**src/rtl/uart_tx_core_pkg.sv**
```systemverilog
// Shared types for the UART transmit core.
// Parity modes, FSM states and the data-width clamp helper.
package uart_tx_core_pkg;

    localparam int MIN_DATA_BITS = 5;

    typedef enum logic [2:0] {
        NONE  = 3'd0,
        EVEN  = 3'd1,
        ODD   = 3'd2,
        MARK  = 3'd3,
        SPACE = 3'd4
    } parity_mode_e;

    typedef enum logic [2:0] {
        IDLE,
        START,
        DATA,
        PARITY,
        STOP,
        BREAK,
        MARK_AFTER
    } tx_core_state_e;

    function automatic logic [3:0] clamp_bits(
        input logic [3:0] req,
        input logic [3:0] max_bits
    );
        if (req < 4'(MIN_DATA_BITS))
            return 4'(MIN_DATA_BITS);
        if (req > max_bits)
            return max_bits;
        return req;
    endfunction

endpackage

```
**src/rtl/uart_tx_core_if.sv**
```systemverilog
// Word stream feeding the transmit core.
// The FIFO side is master, the core is slave.
interface uart_tx_if #(
    parameter int MAX_DATA_BITS = 9
);
    logic                     s_valid;
    logic                     s_ready;
    logic [MAX_DATA_BITS-1:0] s_data;

    modport master (
        output s_valid,
        output s_data,
        input  s_ready
    );

    modport slave (
        input  s_valid,
        input  s_data,
        output s_ready
    );
endinterface

```
**src/rtl/uart_tx_core_baud_tick.sv**
```systemverilog
// Bit-period down-counter for the transmit core.
// o_tick marks the last clock of each bit.
module uart_baud_tick #(
    parameter int DIV_W = 16
) (
    input  logic             clk,
    input  logic             rst_n,
    input  logic             i_load,
    input  logic             i_en,
    input  logic [DIV_W-1:0] i_div,
    output logic             o_tick
);
    logic [DIV_W-1:0] r_cnt;

    assign o_tick = i_en && (r_cnt == '0);

    // Restart on state entry, reload at each bit end, else count down
    always_ff @(posedge clk or negedge rst_n) begin
        if (!rst_n)
            r_cnt <= '0;
        else if (i_load)
            r_cnt <= i_div;
        else if (i_en)
            r_cnt <= (r_cnt == '0) ? i_div : r_cnt - DIV_W'(1);
    end
endmodule

```
**src/rtl/uart_tx_core.sv**
```systemverilog
// UART transmit engine: one frame per accepted word.
// Back-to-back frames, break generation, per-frame config latch.
module uart_tx_core
    import uart_tx_core_pkg::*;
#(
    parameter int MAX_DATA_BITS = 9,
    parameter int DIV_W         = 16
) (
    input  logic             clk,
    input  logic             rst_n,
    uart_tx_if.slave         sif,
    input  logic [DIV_W-1:0] cfg_baud_div,
    input  logic [3:0]       cfg_data_bits,
    input  logic [2:0]       cfg_parity,
    input  logic             cfg_stop2,
    input  logic             break_req,
    output logic             tx,
    output logic             busy,
    output logic             frame_done
);
    tx_core_state_e           r_state;
    logic [MAX_DATA_BITS-1:0] r_shreg;
    logic [3:0]               r_nbits;
    logic [3:0]               r_bitcnt;
    parity_mode_e             r_par_mode;
    logic                     r_stop2;
    logic                     r_stopcnt;
    logic                     r_par;
    logic                     r_tx;
    logic [DIV_W-1:0]         r_div;

    logic             w_tick;
    logic             w_tick_en;
    logic             w_last_stop;
    logic             w_last_data;
    logic             w_end_frame;
    logic             w_ready;
    logic             w_xfer;
    logic             w_to_break;
    logic             w_load;
    logic [DIV_W-1:0] w_div_val;
    logic             w_acc;
    logic             w_par_bit;
    parity_mode_e     w_par_in;

    assign w_last_stop = !r_stop2 || r_stopcnt;
    assign w_last_data = (r_bitcnt == r_nbits - 4'd1);
    assign w_end_frame = (r_state == STOP) && w_tick && w_last_stop;

    // Ready is a pure function of state, never of s_valid
    assign w_ready    = rst_n && !break_req &&
                        ((r_state == IDLE) || w_end_frame);
    assign w_xfer     = sif.s_valid && w_ready;
    assign w_to_break = break_req &&
                        ((r_state == IDLE) || w_end_frame);

    assign w_tick_en = (r_state != IDLE) && (r_state != BREAK);
    assign w_load    = w_xfer || ((r_state == BREAK) && !break_req);
    assign w_div_val = w_xfer ? cfg_baud_div : r_div;

    assign w_par_in = (cfg_parity > 3'd4) ? NONE
                                          : parity_mode_e'(cfg_parity);

    assign sif.s_ready = w_ready;
    assign tx          = r_tx;
    assign busy        = (r_state != IDLE);
    assign frame_done  = w_end_frame;

    uart_baud_tick #(
        .DIV_W (DIV_W)
    ) u_tick (
        .clk    (clk),
        .rst_n  (rst_n),
        .i_load (w_load),
        .i_en   (w_tick_en),
        .i_div  (w_div_val),
        .o_tick (w_tick)
    );

    // Parity bit from all data bits, including the one on the line now
    always_comb begin
        w_acc     = r_par ^ r_shreg[0];
        w_par_bit = 1'b0;
        unique case (r_par_mode)
            EVEN:    w_par_bit = w_acc;
            ODD:     w_par_bit = ~w_acc;
            MARK:    w_par_bit = 1'b1;
            default: w_par_bit = 1'b0;
        endcase
    end

    // Frame FSM with registered line output
    always_ff @(posedge clk or negedge rst_n) begin
        if (!rst_n) begin
            r_state    <= IDLE;
            r_shreg    <= '0;
            r_nbits    <= 4'(MIN_DATA_BITS);
            r_bitcnt   <= '0;
            r_par_mode <= NONE;
            r_stop2    <= 1'b0;
            r_stopcnt  <= 1'b0;
            r_par      <= 1'b0;
            r_tx       <= 1'b1;
            r_div      <= '0;
        end else if (w_xfer) begin
            r_state    <= START;
            r_tx       <= 1'b0;
            r_shreg    <= sif.s_data;
            r_nbits    <= clamp_bits(cfg_data_bits,
                                     4'(MAX_DATA_BITS));
            r_par_mode <= w_par_in;
            r_stop2    <= cfg_stop2;
            r_div      <= cfg_baud_div;
            r_bitcnt   <= '0;
            r_stopcnt  <= 1'b0;
            r_par      <= 1'b0;
        end else if (w_to_break) begin
            r_state <= BREAK;
            r_tx    <= 1'b0;
            r_div   <= cfg_baud_div;
        end else begin
            unique case (r_state)
                IDLE: begin
                    r_tx <= 1'b1;
                end
                START: begin
                    if (w_tick) begin
                        r_state  <= DATA;
                        r_tx     <= r_shreg[0];
                        r_bitcnt <= '0;
                    end
                end
                DATA: begin
                    if (w_tick) begin
                        r_par   <= w_acc;
                        r_shreg <= r_shreg >> 1;
                        if (!w_last_data) begin
                            r_bitcnt <= r_bitcnt + 4'd1;
                            r_tx     <= r_shreg[1];
                        end else if (r_par_mode != NONE) begin
                            r_state <= PARITY;
                            r_tx    <= w_par_bit;
                        end else begin
                            r_state   <= STOP;
                            r_tx      <= 1'b1;
                            r_stopcnt <= 1'b0;
                        end
                    end
                end
                PARITY: begin
                    if (w_tick) begin
                        r_state   <= STOP;
                        r_tx      <= 1'b1;
                        r_stopcnt <= 1'b0;
                    end
                end
                STOP: begin
                    if (w_tick) begin
                        if (w_last_stop) begin
                            r_state <= IDLE;
                            r_tx    <= 1'b1;
                        end else begin
                            r_stopcnt <= 1'b1;
                        end
                    end
                end
                BREAK: begin
                    if (!break_req) begin
                        r_state <= MARK_AFTER;
                        r_tx    <= 1'b1;
                    end
                end
                MARK_AFTER: begin
                    if (w_tick) begin
                        r_state <= IDLE;
                        r_tx    <= 1'b1;
                    end
                end
                default: begin
                    r_state <= IDLE;
                    r_tx    <= 1'b1;
                end
            endcase
        end
    end
endmodule

```
**src/flat_wrapper.sv**
```systemverilog
// flat-port wrapper written by rule: the top's interface ports become plain ports
module uart_tx_core_flat import uart_tx_core_pkg::*;
#(
    parameter int MAX_DATA_BITS = 9,
    parameter int DIV_W         = 16
)
  (clk, rst_n, cfg_baud_div, cfg_data_bits, cfg_parity, cfg_stop2, break_req, tx, busy, frame_done, sif_s_valid, sif_s_data, sif_s_ready);
  uart_tx_if #(.MAX_DATA_BITS(MAX_DATA_BITS)) sif_i ();
  input  logic clk;
  input  logic rst_n;
  input  logic [DIV_W-1:0] cfg_baud_div;
  input  logic [3:0] cfg_data_bits;
  input  logic [2:0] cfg_parity;
  input  logic cfg_stop2;
  input  logic break_req;
  output logic tx;
  output logic busy;
  output logic frame_done;
  input wire logic [$bits(sif_i.s_valid)-1:0] sif_s_valid;
  input wire logic [$bits(sif_i.s_data)-1:0] sif_s_data;
  output wire logic [$bits(sif_i.s_ready)-1:0] sif_s_ready;
  assign sif_i.s_valid = sif_s_valid;
  assign sif_i.s_data = sif_s_data;
  assign sif_s_ready = sif_i.s_ready;
  uart_tx_core #(.MAX_DATA_BITS(MAX_DATA_BITS), .DIV_W(DIV_W)) u_core (.clk(clk), .rst_n(rst_n), .sif(sif_i), .cfg_baud_div(cfg_baud_div), .cfg_data_bits(cfg_data_bits), .cfg_parity(cfg_parity), .cfg_stop2(cfg_stop2), .break_req(break_req), .tx(tx), .busy(busy), .frame_done(frame_done));
endmodule
```
**config.mk**
```make
export PLATFORM = ihp-sg13g2
export DESIGN_NAME = uart_tx_core_flat
export DESIGN_NICKNAME = d
export VERILOG_FILES = /design/src/rtl/uart_tx_core_pkg.sv /design/src/rtl/uart_tx_core_if.sv /design/src/rtl/uart_tx_core_baud_tick.sv /design/src/rtl/uart_tx_core.sv /design/src/flat_wrapper.sv
export SDC_FILE = /design/constraint.sdc
export NUM_CORES = 1
export LEC_CHECK = 0
export BUFFER_PORTS_ARGS = -buffer_cell sg13g2_buf_2
export CAP_MARGIN = 20
export CORE_UTILIZATION = 38
export DETAILED_ROUTE_END_ITERATION = 7
export SYNTH_ARGS = -nofsm -noshare
export SYNTH_HDL_FRONTEND = slang
export SYNTH_HIERARCHICAL = 1
export SYNTH_SLANG_ARGS = --single-unit
```
**constraint.sdc**
```tcl
create_clock -name clk -period 5.6 [get_ports clk]
set_clock_uncertainty 0.05 [all_clocks]
set_input_delay 0.56 -clock clk [delete_from_list [all_inputs] [get_ports clk]]
set_output_delay 0.56 -clock clk [all_outputs]
set_load 0.01 [all_outputs]
```
* After elaboration in Yosys (flattened, before gate mapping)
Index checks and enable logic that the tools add are counted.
** Storage, ports and cells
- Register bits after elaboration :: 59
- Output and inout port bits :: 4
** Cells by class
- Add/sub/neg operators :: 3
- Magnitude comparators :: 3
- Eq/ne operators :: 30
- Muxes and demuxes :: 63
- Bitwise logic cells :: 2
- Reductions and logical operators :: 30
** Operators by type and width (count)
- $mux 16 :: 6
- $mux 3 :: 12
- $mux 4 :: 9
- $mux 9 :: 4
- $ne 4x1->1 const B :: 8
- $mux 1 :: 27
- $pmux 3 s7 :: 1
- $ne 3x1->1 const B :: 6
- $logic_not 16->1 :: 1
- $sub 16x1->16 const B :: 1
- $eq 3x2->1 const B :: 4
- $eq 3x3->1 const B :: 3
- $logic_and 1x1->1 :: 9
- $ne 3x3->1 const B :: 3
- $reduce_and 9->1 :: 1
- $reduce_bool 3->1 :: 3
- $pmux 4 s2 :: 1
- $reduce_and 8->1 :: 1
- $reduce_bool 2->1 :: 4
- $eq 3x1->1 const B :: 2
- $pmux 1 s3 :: 2
- $reduce_and 6->1 :: 1
- $pmux 1 s5 :: 1
- $reduce_and 5->1 :: 1
- other kinds (17) :: 20

* Depth between registers and ports, before layout
Gate-level depths: netlist (run 1).
- Depth in word-level cells :: 13
- Mapped depth :: 17
- Mapped depth without buffers :: 13

* Cells and area by module
Netlist (run 1), hierarchy kept.
** By module, submodules not included
- uart_tx_core :: instances 1, cells each 265, area each 4672.0 µm², sequential area each 2106.5 µm²
- uart_baud_tick :: instances 1, cells each 107, area each 1728.7 µm², sequential area each 783.8 µm²

* Least setup slack after synthesis (run 1)
Ideal clock, no wire load.
- Path kind :: reg2reg
- Start :: reg u_core.r_state[2]
- End :: reg u_core.u_tick.r_cnt[10]
- Arrival :: 2.138 ns
- Slack :: 3.284 ns
- Stages on the path, launching flop included :: 17
- Path buffers :: 6
- Clock period less this slack :: 2.316 ns
- Cells stage by stage :: dfrbpq_1 buf_4 buf_1 nand2b_1 nand3_1 nor2b_1 nand3_1 nor2_1 buf_2 a21oi_2 or4_1 buf_4 buf_2 o21ai_1 inv_1 buf_1 a22oi_1
** RTL lines
- start: declaration :: RTL line uart_tx_core.sv:21 : tx_core_state_e r_state;
- start signal: assignment :: RTL line uart_tx_core.sv:95 : r_state <= IDLE;
- start signal: assignment :: RTL line uart_tx_core.sv:106 : r_state <= START;
- start signal: assignment :: RTL line uart_tx_core.sv:118 : r_state <= BREAK;
- $ne 3x3->1 or $reduce_bool 3->1 (tied branches) :: RTL line uart_tx_core.sv:57 : assign w_tick_en = (r_state != IDLE) && (r_state != BREAK);
- $logic_and 1x1->1 * :: RTL line uart_tx_core.sv:57
- named net u_core.w_tick_en :: RTL line uart_tx_core.sv:33 : logic w_tick_en;
- $logic_and 1x1->1 * :: RTL line uart_tx_core_baud_tick.sv:15 : assign o_tick = i_en && (r_cnt == '0);
- named net u_core.w_tick :: RTL line uart_tx_core.sv:32 : logic w_tick;
- $logic_and 1x1->1 * (2 in a row) :: RTL line uart_tx_core.sv:48 : assign w_end_frame = (r_state == STOP) && w_tick && w_last_stop;
- $logic_or 1x1->1 * :: RTL line uart_tx_core.sv:52 : ((r_state == IDLE) || w_end_frame);
- $logic_and 1x1->1 * :: RTL line uart_tx_core.sv:51 : assign w_ready = rst_n && !break_req &&
- $logic_and 1x1->1 * :: RTL line uart_tx_core.sv:53 : assign w_xfer = sif.s_valid && w_ready;
- $logic_or 1x1->1 * :: RTL line uart_tx_core.sv:58 : assign w_load = w_xfer || ((r_state == BREAK) && !break_req);
- named net u_core.w_load :: RTL line uart_tx_core.sv:40 : logic w_load;
- $mux 16 or $reduce_bool 2->1 (tied branches)
- end signal: assignment :: RTL line uart_tx_core_baud_tick.sv:22 : r_cnt <= i_div;
- end signal: assignment :: RTL line uart_tx_core_baud_tick.sv:24 : r_cnt <= (r_cnt == '0) ? i_div : r_cnt - DIV_W'(1);
- end: declaration :: RTL line uart_tx_core_baud_tick.sv:13 : logic [DIV_W-1:0] r_cnt;
Mark *: on every way through the listed nets, which the timed path passes. The rest lies on a longest branch. The select of a mux whose other input is x is not followed.
A chain may end at the register's enable or synchronous reset.

* Worst setup path after layout (run 1)
- Start :: reg u_core.r_state[2]
- End :: reg u_core.r_shreg[2]
** On the way
- Longest elaborated chain between the ends :: 10
** RTL lines
- $ne 3x3->1 or $reduce_bool 3->1 (tied branches) :: RTL line uart_tx_core.sv:57
- $logic_and 1x1->1 * :: RTL line uart_tx_core.sv:57
- named net u_core.w_tick_en :: RTL line uart_tx_core.sv:33
- $logic_and 1x1->1 * :: RTL line uart_tx_core_baud_tick.sv:15
- named net u_core.w_tick :: RTL line uart_tx_core.sv:32
- $logic_and 1x1->1 (2 in a row) :: RTL line uart_tx_core.sv:48
- $logic_or 1x1->1 :: RTL line uart_tx_core.sv:52, uart_tx_core.sv:55
- $logic_and 1x1->1 :: RTL line uart_tx_core.sv:51
- $logic_and 1x1->1 :: RTL line uart_tx_core.sv:53
- $ne 2x1->1 (no line) or $reduce_bool 2->1 (tied branches)
- $reduce_and 3->1 (no line)
- end signal: assignment :: RTL line uart_tx_core.sv:108 : r_shreg <= sif.s_data;
- end signal: assignment :: RTL line uart_tx_core.sv:136 : r_shreg <= r_shreg >> 1;
- end: declaration :: RTL line uart_tx_core.sv:22 : logic [MAX_DATA_BITS-1:0] r_shreg;
Mark *: on every way through the listed nets, which the timed path passes. The rest lies on a longest branch.

==> summary.md, run 1 <==
| Metric | Value |
|---|---|
| Area leader, netlist | dfrbpq_1 |
| Min Tclk post-route | 2.79 ns |
| Die area | 27200 µm² |
| Number of synthesized register bits | 59 |
| Static Leak | 595 nW |
| Simple-gate share of the synthesized area | 0.205 |
| CTS buffer count | 17 |
| Status | complete, but fails checks |
| CP Capture Type | flip-flop |
| Placed instance area | 6670 µm² |
| Sw frac | 0.261 |
| Crit. Startpoint | u_core/r_state[2] |
| Metal3 Routed Length | 4910 µm |
| Largest family of logic cells by synthesized area | simple AND/OR/NAND/NOR gates |
| Largest net degree at the start of global routing | 17 |
| Setup bufs post-CTS | 0 |
| Routed wl Metal4 | 154 µm |
| Vias in the first global route | 2960 |
| Gpl congestion | 0.501 |
| Min-delay worst type | flip-flop to flip-flop |
| Hold path startpoint | u_core/r_par_mode[1] |
| Clock share of power | 0.195 |
| Synth Warn # | 5 |
| Distinct cells, synth | 38 |
| Routed Antenna Nets | 0 |
| Detailed-route via count | 2823 |
| Clock Latency Late Sink | 0.33 ns |
| Final setup viols | 0 |
| Crit path DAT | 2.93 ns |
| Worst-path clk slew | 0.03 ns |
| Final hold slack | 0.262 ns |
| Die W | 165 µm |
| Crit Path Max Fanout | 8 |
| Post-synthesis xor/xnor area fraction | 0.0340 |
| Final Hold Violating Endpoints | 0 |
| Syn Nets | 409 |
| RR Startpoint | u_core/r_state[2] |
| Period utilisation layout | 0.497 |
| Rows | 33 |
| Post-cts repair resize count | 0 |
| Synth top area share | 0.452 |
| CTS root buffer | buf_4 |
| Seq pwr share | 0.522 |
| # IOs | 41 |
| Share of cells above drive strength 1 | 0.158 |
| Initial DRC count | 149 |
| H-tree levels | 4 |
| Layout Nets | 477 |
| Max-fanout violation count | 1 |
| # Taps | 0 |
| Wl on Metal2 | 6070 µm |
| Compound-Gate Fraction of Synth Area | 0.110 |
| Post-route setup slack | 2.81 ns |
| Diodes inserted | 0 |
| Dpl hpwl | 8520 µm |
| Register area share after synthesis | 0.452 |
| Post-CTS Hold Buffers | 0 |
| Total gr overflow | 0 |
| CTS tree | done |
| Final core utilization | 0.440 |
| Synth top area cells | dfrbpq_1 45%, mux2_1 13%, o21ai_1 3.4%, nand2_1 3.3%, nor2_1 3.2% |
| Starting Density | 0.397 |
| Cell area after synthesis | 6400 µm² |
| Critical path startpoint category | flip-flop |
| Post-Synthesis Cells | 372 |
| Slew Limit Fails | 0 |
| Cell Int Power | 1.29 mW |
| IO Port Bufs | 40 |
| Via-to-Cell Ratio | 6.37 |
| CTS Sinks | 59 |
| Net Sw Power | 458 µW |
| Unrepaired setup endpoints after global routing | no |
| Setup TNS | 0 ns |
| Mux share of post-synthesis cell area | 0.131 |
| Worst slew pin tran | 0.631 ns |
| Failing checks | fanout limit |
| Drt total wl | 11100 µm |
| Worst slack at placement | 2.86 ns |
| GRT Total Usage | 0.0587 |
| # DRC | 0 |
| Combinational share of power | 0.284 |
| WL per Instance | 25.1 µm |
| Syn avg cell area | 17.2 µm² |
| Max-cap violation count | 0 |
| Initial antenna violation count | 0 |
| Pwr dens | 247 nW/µm² |
| WP data required | 5.75 ns |
| Top FF cell, synth | dfrbpq_1 |
| Fin area | 7090 µm² |
| Setup CP Type | flip-flop to flip-flop |
| Router iterations before antenna repair | 4 |
| Peak supply drop | 1.58 mV |
| First-pass GRT wire length | 17900 µm |
| Max clock buf depth | 2 |
| Highest Clock Rate | 359 MHz |
| Worst slew margin | 0.748 |
| Core Box Area | 16100 µm² |
| Die height | 165 µm |
| Syn-to-layout area delta | 10.7% |
[cells in the final DEF, fill, tap and decap left out, types with 4 or more instances in the layout]
cell       n
a221oi_1   4
nor3_1    16
o21ai_1   24
nor4_1     7
and2_1     4
buf_8     16
and4_1     6
nand2_1   29
nor2b_1    8
a22oi_1   13
nand3_1    9
dfrbpq_1  59
or2_1      4
nor4_2     4
buf_2     40
nand2b_1   7
inv_1     34
a21o_1     9
nor2_1    28
buf_1     26
xnor2_1    7
a21oi_1   14
xor2_1     8
mux2_1    45
[final cells by class]
type | count | area, µm²
clock buffer | 17 | 392
clock inverter | 5 | 27.2
fill | 990 | 9020
inverter | 29 | 158
multi-input combinational | 267 | 3070
sequential | 59 | 2890
timing repair buffer | 66 | 552
[cells in the mapped netlist, drive strengths merged (3+ instances only)]
| cell type | instances |
|---|---|
| or3 | 3 |
| nand3b | 3 |
| a21oi | 16 |
| nor4 | 11 |
| dfrbpq | 59 |
| xnor2 | 7 |
| or2 | 4 |
| nand3 | 9 |
| buf | 17 |
| nor2b | 8 |
| xor2 | 8 |
| a22oi | 13 |
| nor2 | 30 |
| mux2 | 46 |
| nand2b | 8 |
| and4 | 6 |
| nand2 | 30 |
| o21ai | 24 |
| nand4 | 3 |
| nor3 | 17 |
| inv | 29 |
| a21o | 10 |
| and2 | 4 |
| a221oi | 4 |
[critical path, stage by stage (launching register included)]
cell,delay [ns]
dfrbpq_1,0.18
inv_1,0.12
nand2_1,0.10
nand3_1,0.12
nor2b_1,0.30
nand3_1,0.18
nor2_1,0.14
a21oi_2,0.12
or4_1,0.32
buf_1,0.23
buf_1,0.22
buf_1,0.17
buf_1,0.16
nand2_1,0.10
nor2_1,0.05
nor3_1,0.08
[worst paths after layout]
kind                       depth (start not counted)                      end  slack [ns]
max                                               15        u_core/r_shreg[2]        2.81
min                                                2     u_core/r_par_mode[1]        0.26
max reg2reg                                       15        u_core/r_shreg[2]        2.81
min reg2reg                                        2     u_core/r_par_mode[1]        0.26
max in group asynchronous                          5  u_core/u_tick/r_cnt[10]        4.24
min in group asynchronous                          2        u_core/r_shreg[4]        0.60
[sequential cells by signal, indices dropped and copies added (netlist names)]
| name | flops |
|---|---|
| u_core/r_bitcnt | 4 |
| u_core/r_stop2 | 1 |
| u_core/tx | 1 |
| u_core/r_shreg | 9 |
| u_core/r_state | 3 |
| u_core/r_div | 16 |
| u_core/r_stopcnt | 1 |
| u_core/r_par | 1 |
| u_core/r_nbits | 4 |
| u_core/u_tick/r_cnt | 16 |
| u_core/r_par_mode | 3 |
[logic make-up after synthesis]
logic type / after synthesis
AOI/OAI and AO/OA: 67
buffers and inverters: 46
muxes: 46
xor gates and xnor gates: 15
and+or+nand+nor: 139
DFF: 59
[power groups by stage]
stage	Combinational [mW]	Sequential (mW)	Clock, mW
final	0.497	0.914	0.341
after floorplan	0.418	0.892	0
after global routing	0.553	0.933	0.366
after global placement	0.486	0.915	0
after detailed placement	0.491	0.919	0
after CTS	0.497	0.915	0.347
[layer usage]
metal,vias to the layer above,part of all wire,track usage
Metal1,1482,-,-
Metal2,1308,0.55,0.146
Metal3,33,0.44,0.0935
Metal4,0,0.014,0.000842
Metal5,-,0,0
[through the flow]
stage / instances / power, mW
after global placement: 421 / 1.40
after detailed placement: 421 / 1.41
after floorplan: 372 / 1.31
final: 443 / 1.75
after CTS: 443 / 1.76
after global routing: 443 / 1.85
(Power assumes the default switching activity.)
==> run 2: changes to the inputs <==
Settings changed: ABC_AREA set to 1.
Clock period 5.6 ns to 2.3 ns, I/O delays scaled along.
==> run 2 against run 1 <==
The flow finishes with violations (fanout limit, setup timing). Register-to-register slack worse by 2.8 ns. Fmax up 20%. Global-route usage up 0.24 points. Critical path depth up 7. Worst hold slack worse by 0.24 ns. Critical path type unchanged.
==> summary.md, run 2 <==
| Metric | Value |
|---|---|
| First-pass GRT wire length | 19600 µm (was 17900 µm) |
| Detailed-route via count | 3403 (was 2823) |
| Die W | 166 µm (was 165 µm) |
| Syn avg cell area | 13.3 µm² (was 17.2 µm²) |
| Final setup viols | 10 (was 0) |
| Synth top area share | 0.442 (was 0.452) |
| Rows | 34 (was 33) |
| Static Leak | 595 nW (about the same) |
| Die area | 27600 µm² (was 27200 µm²) |
| Final core utilization | 0.467 (was 0.440) |
| Initial DRC count | 156 (was 149) |
| GRT Total Usage | 0.0610 (was 0.0587) |
| Post-route setup slack | -0.0191 ns (was 2.81 ns) |
| Routed Antenna Nets | 0 (unchanged) |
| Min Tclk post-route | 2.32 ns (was 2.79 ns) |
| Unrepaired setup endpoints after global routing | yes (was no) |
| Starting Density | 0.390 (was 0.397) |
| Status | complete, but fails checks (unchanged) |
| Highest Clock Rate | 431 MHz (was 359 MHz) |
| Dpl hpwl | 9380 µm (was 8520 µm) |
| CP Capture Type | flip-flop (unchanged) |
| Share of cells above drive strength 1 | 0.211 (was 0.158) |
| CTS Sinks | 59 (unchanged) |
| Synth top area cells | dfrbpq_1 44%, nand2_1 12%, nand3_1 6.4%, inv_1 5.7%, o21ai_1 5.3% (was dfrbpq_1 45%, mux2_1 13%, o21ai_1 3.4%, nand2_1 3.3%, nor2_1 3.2%) |
| Most used cell along the critical path | nand2_2 (was buf_1) |
| WP data required | 2.46 ns (was 5.75 ns) |
| Largest delay share family, worst path | simple AND/OR/NAND/NOR gates (unchanged) |
| Clock Latency Late Sink | 0.33 ns (about the same) |
| Die height | 166 µm (was 165 µm) |
| Via-to-Cell Ratio | 5.58 (was 6.37) |
| # IOs | 41 (unchanged) |
| CP cell instances | inv_2 -> nand4_1 -> nor3_2 -> nand4_1 -> nor3_2 -> nand4_1 -> inv_1 -> nand2b_1 -> nor2b_2 -> o21ai_1 -> a21oi_2 -> nand2_2 -> nor2b_2 -> inv_2 -> o21ai_1 -> inv_1 -> nand2_2 -> nand2_2 -> buf_8 -> nand2_2 -> nand3_1 -> nand2_1 (was inv_1 -> nand2_1 -> nand3_1 -> nor2b_1 -> nand3_1 -> nor2_1 -> a21oi_2 -> or4_1 -> buf_1 -> buf_1 -> buf_1 -> buf_1 -> nand2_1 -> nor2_1 -> nor3_1) |
| RR Startpoint | u_core/u_tick/r_cnt[3] (was u_core/r_state[2]) |
| Vias in the first global route | 3401 (was 2960) |
| Worst reg2reg path depth | 22 (was 15) |
| Max clock buf depth | 2 (unchanged) |
| Min-delay worst type | input pin to flip-flop (was flip-flop to flip-flop) |
| Worst-path clk slew | 0.03 ns (about the same) |
| Largest net degree at the start of global routing | 17 (unchanged) |
| Top FF cell, synth | dfrbpq_1 (unchanged) |
| IO Port Bufs | 40 (unchanged) |
| Area leader, netlist | dfrbpq_1 (unchanged) |
| Syn Nets | 530 (was 409) |
| Diodes inserted | 0 (unchanged) |
| # DRC | 0 (unchanged) |
| CP Buf/Inv Count | 5 (unchanged) |
| Crit Reg-Reg Endpoint | u_core/u_tick/r_cnt[5] (was u_core/r_shreg[2]) |
| Syn-to-layout area delta | 20.0% (was 10.7%) |
| Synth Warn # | 5 (unchanged) |
| Crit. Startpoint | u_core/u_tick/r_cnt[3] (was u_core/r_state[2]) |
| Crit Path Max Fanout | 7 (was 8) |
| Slew Limit Fails | 0 (unchanged) |
| Number of synthesized register bits | 59 (unchanged) |
| Count leader, synth | nand2_1 (was dfrbpq_1) |
| Layout Nets | 634 (was 477) |
| R2r setup slk | -0.02 ns (was 2.81 ns) |
| Drt total wl | 12200 µm (was 11100 µm) |
| Post-synth top cells | 109 x nand2_1, 69 x inv_1, 59 x dfrbpq_1 (was 59 x dfrbpq_1, 45 x mux2_1, 29 x inv_1, 29 x nand2_1, 28 x nor2_1) |
| Post-Synthesis Cells | 493 (was 372) |
| Period utilisation layout | 1.01 (was 0.497) |
| WL per Instance | 20.0 µm (was 25.1 µm) |
| Final Power | 4.75 mW (was 1.75 mW) |
| Register area share after synthesis | 0.442 (was 0.452) |
| Final hold slack | 0.0249 ns (was 0.262 ns) |
| Final Hold Violating Endpoints | 0 (unchanged) |
| Critical path startpoint category | flip-flop (unchanged) |
| Failing checks | fanout limit, setup timing (was fanout limit) |
| CTS root buffer | buf_4 (unchanged) |
| Worst slew margin | 0.902 (was 0.748) |
| Max-fanout violation count | 1 (unchanged) |
| Core Box Area | 16800 µm² (was 16100 µm²) |
| # Taps | 0 (unchanged) |
| H-tree levels | 4 (unchanged) |
| Commonest non-fill, non-tap cell in the layout | nand2_1 (was dfrbpq_1) |
| CTS buffer count | 17 (unchanged) |
| Crit-path slowest cell | dfrbpq_1 (was or4_1) |
| Worst slew pin tran | 0.246 ns (was 0.631 ns) |
| Pwr dens | 605 nW/µm² (was 247 nW/µm²) |
| Initial antenna violation count | 0 (unchanged) |
| CTS tree | done (unchanged) |
| Distinct cells, synth | 30 (was 38) |
| Max-cap violation count | 0 (unchanged) |
| Setup CP Type | flip-flop to flip-flop (unchanged) |
| Total gr overflow | 0 (unchanged) |
| Router iterations before antenna repair | 4 (unchanged) |
| Crit-path max cell delay | 0.19 ns (was 0.32 ns) |
| Gpl congestion | 0.499 (was 0.501) |
| Fill count | 1061 (was 990) |
| Commonest non-fill, non-tap cells in the layout | 96 x nand2_1, 72 x inv_1, 57 x buf_2, 57 x dfrbpq_1, 46 x nand3_1 (was 59 x dfrbpq_1, 45 x mux2_1, 40 x buf_2) |
| Levels on crit path | 22 (was 15) |
| Critical path endpoint | u_core/u_tick/r_cnt[5] (was u_core/r_shreg[2]) |
| Cell area after synthesis | 6540 µm² (was 6400 µm²) |
| Peak supply drop | 8.45 mV (was 1.58 mV) |
| Largest registers | u_core/r_div (16), u_core/u_tick/r_cnt (16), u_core/r_shreg (9) (unchanged) |
| Crit path DAT | 2.48 ns (was 2.93 ns) |
[run 2: changes by cell type after synthesis, moves of 7 or more]
cell | before | now
nor3_1 | 16 | 7
nor4_1 | 7 | 0
nand3_1 | 9 | 46
nand2_1 | 29 | 109
o21ai_1 | 24 | 38
a22oi_1 | 13 | 0
mux2_1 | 45 | 1
inv_1 | 29 | 69
nor2_1 | 28 | 46
a21oi_1 | 14 | 31
a21o_1 | 9 | 2
[run 2: repair_timing]
action                                 in CTS  in global routing
endpoints found under the hold margin       0                  1
pin swaps                                   1                  6
gates resized for setup                     2                 28
hold buffers                                0                  1
setup buffers                               1                  6
setup endpoints to repair                  18                 59
[run 2: logic make-up after synthesis]
kind of cell	count (synthesis)	share of synthesized area
buf+inv	92	0.0971
simple gates	251	0.316
xor+xnor	14	0.0311
compound gates	76	0.111
mux	1	0.00277
flops	59	0.442
[run 2: metrics by stage]
step | setup WS, ns | setup TNS, ns | cell area [µm²] | std cells
detailed placement | -0.0553 | -0.403 | 7170 | 570
global route | -0.203 | -6.15 | 7840 | 610
global placement | 0.0413 | 0 | 7170 | 570
finish | -0.0191 | -0.0914 | 7840 | 610
CTS | 0.0109 | 0 | 7670 | 603
floorplan | -0.319 | -4.71 | 6590 | 493
[run 2: worst register-to-register path, stage delays in order (launching register included)]
cell and delay [ns]:
dfrbpq_1 0.19, inv_2 0.04, nand4_1 0.16, nor3_2 0.12, nand4_1 0.16, nor3_2 0.12, nand4_1 0.18, inv_1 0.06
nand2b_1 0.08, nor2b_2 0.07, o21ai_1 0.08, a21oi_2 0.10, nand2_2 0.06, nor2b_2 0.09, inv_2 0.05, o21ai_1 0.05
inv_1 0.08, nand2_2 0.09, nand2_2 0.10, buf_8 0.11, nand2_2 0.03, nand3_1 0.07, nand2_1 0.05
[run 2: routing by layer]
layer / track usage / routed length, µm / vias up
Metal5: 0 / 19 / -
Metal4: 0 / 248 / 2
Metal3: 0.0966 / 5230 / 74
Metal2: 0.154 / 6690 / 1496
Metal1: - / - / 1831
[run 2: area by class of cell]
| cell class | count | area [µm²] | share of cell area |
|---|---|---|---|
| multi-input combinational | 342 | 3070 | 0.391 |
| timing repair buffer | 102 | 963 | 0.123 |
| clock buffer | 27 | 464 | 0.0592 |
| clock inverter | 5 | 27.2 | 0.00347 |
| inverter | 75 | 426 | 0.0544 |
| sequential | 59 | 2890 | 0.369 |
[run 2: worst min path at each step]
stage / from / end / slack (ns) / cells after the start
2_1_floorplan: u_core/r_div[0] / u_core/r_div[0] / 0.22 / 2
3_3_place_gp: u_core/u_tick/r_cnt[13] / u_core/u_tick/r_cnt[13] / 0.23 / 2
3_5_place_dp: u_core/u_tick/r_cnt[13] / u_core/u_tick/r_cnt[13] / 0.23 / 2
4_1_cts: sif_s_data[8] / u_core/r_shreg[8] / 0.004 / 3
5_1_grt: cfg_stop2 / u_core/r_stop2 / 0.004 / 3
6_report: sif_s_data[0] / u_core/r_shreg[0] / 0.02 / 3
[run 2: power by group]
group,switching (mW),total [mW],internal (mW)
clock network,0.322,0.901,0.579
registers,0.188,2.24,2.05
logic,0.914,1.61,0.697
==> run 3: changes to the inputs <==
Settings changed: RECOVER_POWER set to 50.
==> run 3 against run 2 <==
Combinational power about the same. The flow still finishes with violations (fanout limit, setup timing). Flip-flop and latch count stayed put. First-iteration DRC count stayed put. Critical path type unchanged. Clock power barely moved. Sequential share of layout area hardly changed.
==> summary.md, run 3 (synthesized netlist as in run 2, its figures left out) <==
| Metric | Value |
|---|---|
| Crit-path max cell delay | 0.19 ns (about the same) |
| Die height | 166 µm (unchanged) |
| CTS root buffer | buf_4 (unchanged) |
| Detailed-route via count | 3391 (was 3403) |
| Worst slew margin | 0.902 (about the same) |
| Commonest non-fill, non-tap cell in the layout | nand2_1 (unchanged) |
| Post-route setup slack | -0.0194 ns (was -0.0191 ns) |
| Commonest non-fill, non-tap cells in the layout | 96 x nand2_1, 72 x inv_1, 57 x dfrbpq_1 (was 96 x nand2_1, 72 x inv_1, 57 x buf_2, 57 x dfrbpq_1, 46 x nand3_1) |
| Crit path DAT | 2.48 ns (about the same) |
| # IOs | 41 (unchanged) |
| Initial DRC count | 156 (unchanged) |
| Vias in the first global route | 3401 (unchanged) |
| Largest net degree at the start of global routing | 17 (unchanged) |
| Period utilisation layout | 1.01 (about the same) |
| Final Hold Violating Endpoints | 0 (unchanged) |
| Min Tclk post-route | 2.32 ns (about the same) |
| Worst slew pin tran | 0.247 ns (was 0.246 ns) |
| Die W | 166 µm (unchanged) |
| Diodes inserted | 0 (unchanged) |
| Rows | 34 (unchanged) |
| Router iterations before antenna repair | 4 (unchanged) |
| # Taps | 0 (unchanged) |
| Crit-path slowest cell | dfrbpq_1 (unchanged) |
| Critical path startpoint category | flip-flop (unchanged) |
| CP Capture Type | flip-flop (unchanged) |
| Highest Clock Rate | 431 MHz (about the same) |
| Status | complete, but fails checks (unchanged) |
| Unrepaired setup endpoints after global routing | yes (unchanged) |
| Routed wl Metal4 | 226 µm (was 248 µm) |
| WL per Instance | 20.0 µm (about the same) |
| Fin area | 7840 µm² (about the same) |
| Non-filler instance count after layout | 610 (unchanged) |
| Metal3 Routed Length | 5260 µm (was 5230 µm) |
| IO Port Bufs | 40 (unchanged) |
| Largest registers | u_core/r_div (16), u_core/u_tick/r_cnt (16), u_core/r_shreg (9) (unchanged) |
| Pwr dens | 606 nW/µm² (was 605 nW/µm²) |
| Dpl hpwl | 9380 µm (unchanged) |
| CTS tree | done (unchanged) |
| Most used cell along the critical path | nand2_2 (unchanged) |
| Initial antenna violation count | 0 (unchanged) |
| CTS buffer count | 17 (unchanged) |
| Peak supply drop | 8.45 mV (about the same) |
| Worst slack at placement | -0.0553 ns (unchanged) |
| CP cell instances | inv_2 -> nand4_1 -> nor3_2 -> nand4_1 -> nor3_2 -> nand4_1 -> inv_1 -> nand2b_1 -> nor2b_2 -> o21ai_1 -> a21oi_2 -> nand2_2 -> nor2b_2 -> inv_2 -> o21ai_1 -> inv_1 -> nand2_2 -> nand2_2 -> buf_8 -> nand2_2 -> nand3_1 -> nand2_1 (unchanged) |
| Worst-path clk slew | 0.03 ns (about the same) |
| GRT Total Usage | 0.0610 (unchanged) |
| Setup TNS | -0.0953 ns (was -0.0914 ns) |
| Core Box Area | 16800 µm² (unchanged) |
| Clock Latency Late Sink | 0.33 ns (about the same) |
| H-tree levels | 4 (unchanged) |
| Final setup viols | 10 (unchanged) |
| Layout Nets | 634 (unchanged) |
| Syn-to-layout area delta | 19.9% (was 20.0%) |
| Static Leak | 595 nW (about the same) |
| Placed instance area | 7170 µm² (unchanged) |
| Via-to-Cell Ratio | 5.56 (was 5.58) |
| Final hold slack | 0.0241 ns (was 0.0249 ns) |
| Max-cap violation count | 0 (unchanged) |
| Max-fanout violation count | 1 (unchanged) |
| # DRC | 0 (unchanged) |
| CTS Sinks | 59 (unchanged) |
| Gpl congestion | 0.499 (unchanged) |
| WP data required | 2.46 ns (about the same) |
| Total gr overflow | 0 (unchanged) |
| Wl on Metal2 | 6710 µm (was 6690 µm) |
| Share of cells above drive strength 1 | 0.210 (was 0.211) |
| Inst Count DP | 570 (unchanged) |
| Max clock buf depth | 2 (unchanged) |
| Drt total wl | 12200 µm (about the same) |
| Slew Limit Fails | 0 (unchanged) |
| Routed Antenna Nets | 0 (unchanged) |
| Setup CP Type | flip-flop to flip-flop (unchanged) |
| Starting Density | 0.390 (unchanged) |
| Failing checks | fanout limit, setup timing (unchanged) |
| First-pass GRT wire length | 19600 µm (unchanged) |
| Min-delay worst type | input pin to flip-flop (unchanged) |
| Die area | 27600 µm² (unchanged) |
| Crit Path Max Fanout | 7 (unchanged) |
-- run 3: changes by cell type in the layout (fill, tap and decap cells not counted) --
| cell | change |
|---|---|
| buf_2 | -1 |
| buf_1 | +1 |
-- run 3: path summary, 6_finish.rpt --
path,startpoint,end,slack (ns),cells past startpoint
max,u_core/u_tick/r_cnt[3],u_core/u_tick/r_cnt[5],-0.02,22
min,sif_s_data[0],u_core/r_shreg[0],0.02,3
max reg2reg,u_core/u_tick/r_cnt[3],u_core/u_tick/r_cnt[5],-0.02,22
min reg2reg,u_core/u_tick/r_cnt[13],u_core/u_tick/r_cnt[13],0.24,2
max in group asynchronous,rst_n,u_core/r_par,1.15,5
min in group asynchronous,rst_n,u_core/r_div[0],0.27,2
-- run 3: metal layers --
metal   share of wire  global-route usage  up-vias
Metal5              0                   0        -
Metal4          0.019                   0        0
Metal3           0.43              0.0966       65
Metal2           0.55               0.154     1495
Metal1              -                   -     1831
-- run 3: per-stage QoR --
step	utilization	total power, mW
after global placement	0.427	3.72
after global routing	0.467	5.06
after detailed placement	0.427	3.77
after CTS	0.457	4.69
after floorplan	-	3.35
final	0.467	4.75
-- run 3: cell type report --
class                   instances  area [µm²]
fillers                      1061        8940
multi-input cells             342        3070
flip-flops and latches         59        2890
repair buffers                102         962
clock buffers                  27         464
inverters                      75         426
clock inverters                 5        27.2
-- run 3: critical path: cells and delay by family, from the launching register on --
| kind | cells | cell delay [ns] |
|---|---|---|
| AO/OA/AOI/OAI | 3 | 0.23 |
| buffers and inverters | 5 | 0.34 |
| AND/OR/NAND/NOR | 14 | 1.38 |
| flip-flops | 1 | 0.19 |
-- run 3: what timing repair did --
action                                 in CTS  in global routing
gates resized for setup                     2                 28
hold buffers                                0                  1
setup endpoints to repair                  18                 59
endpoints found under the hold margin       0                  1
gates cloned                                0                  0
setup buffers                               1                  6
pin swaps                                   1                  6
-- run 3: where the power goes --
part | switching, mW | internal, mW
sequential | 0.188 | 2.05
combinational | 0.914 | 0.697
clock | 0.323 | 0.579
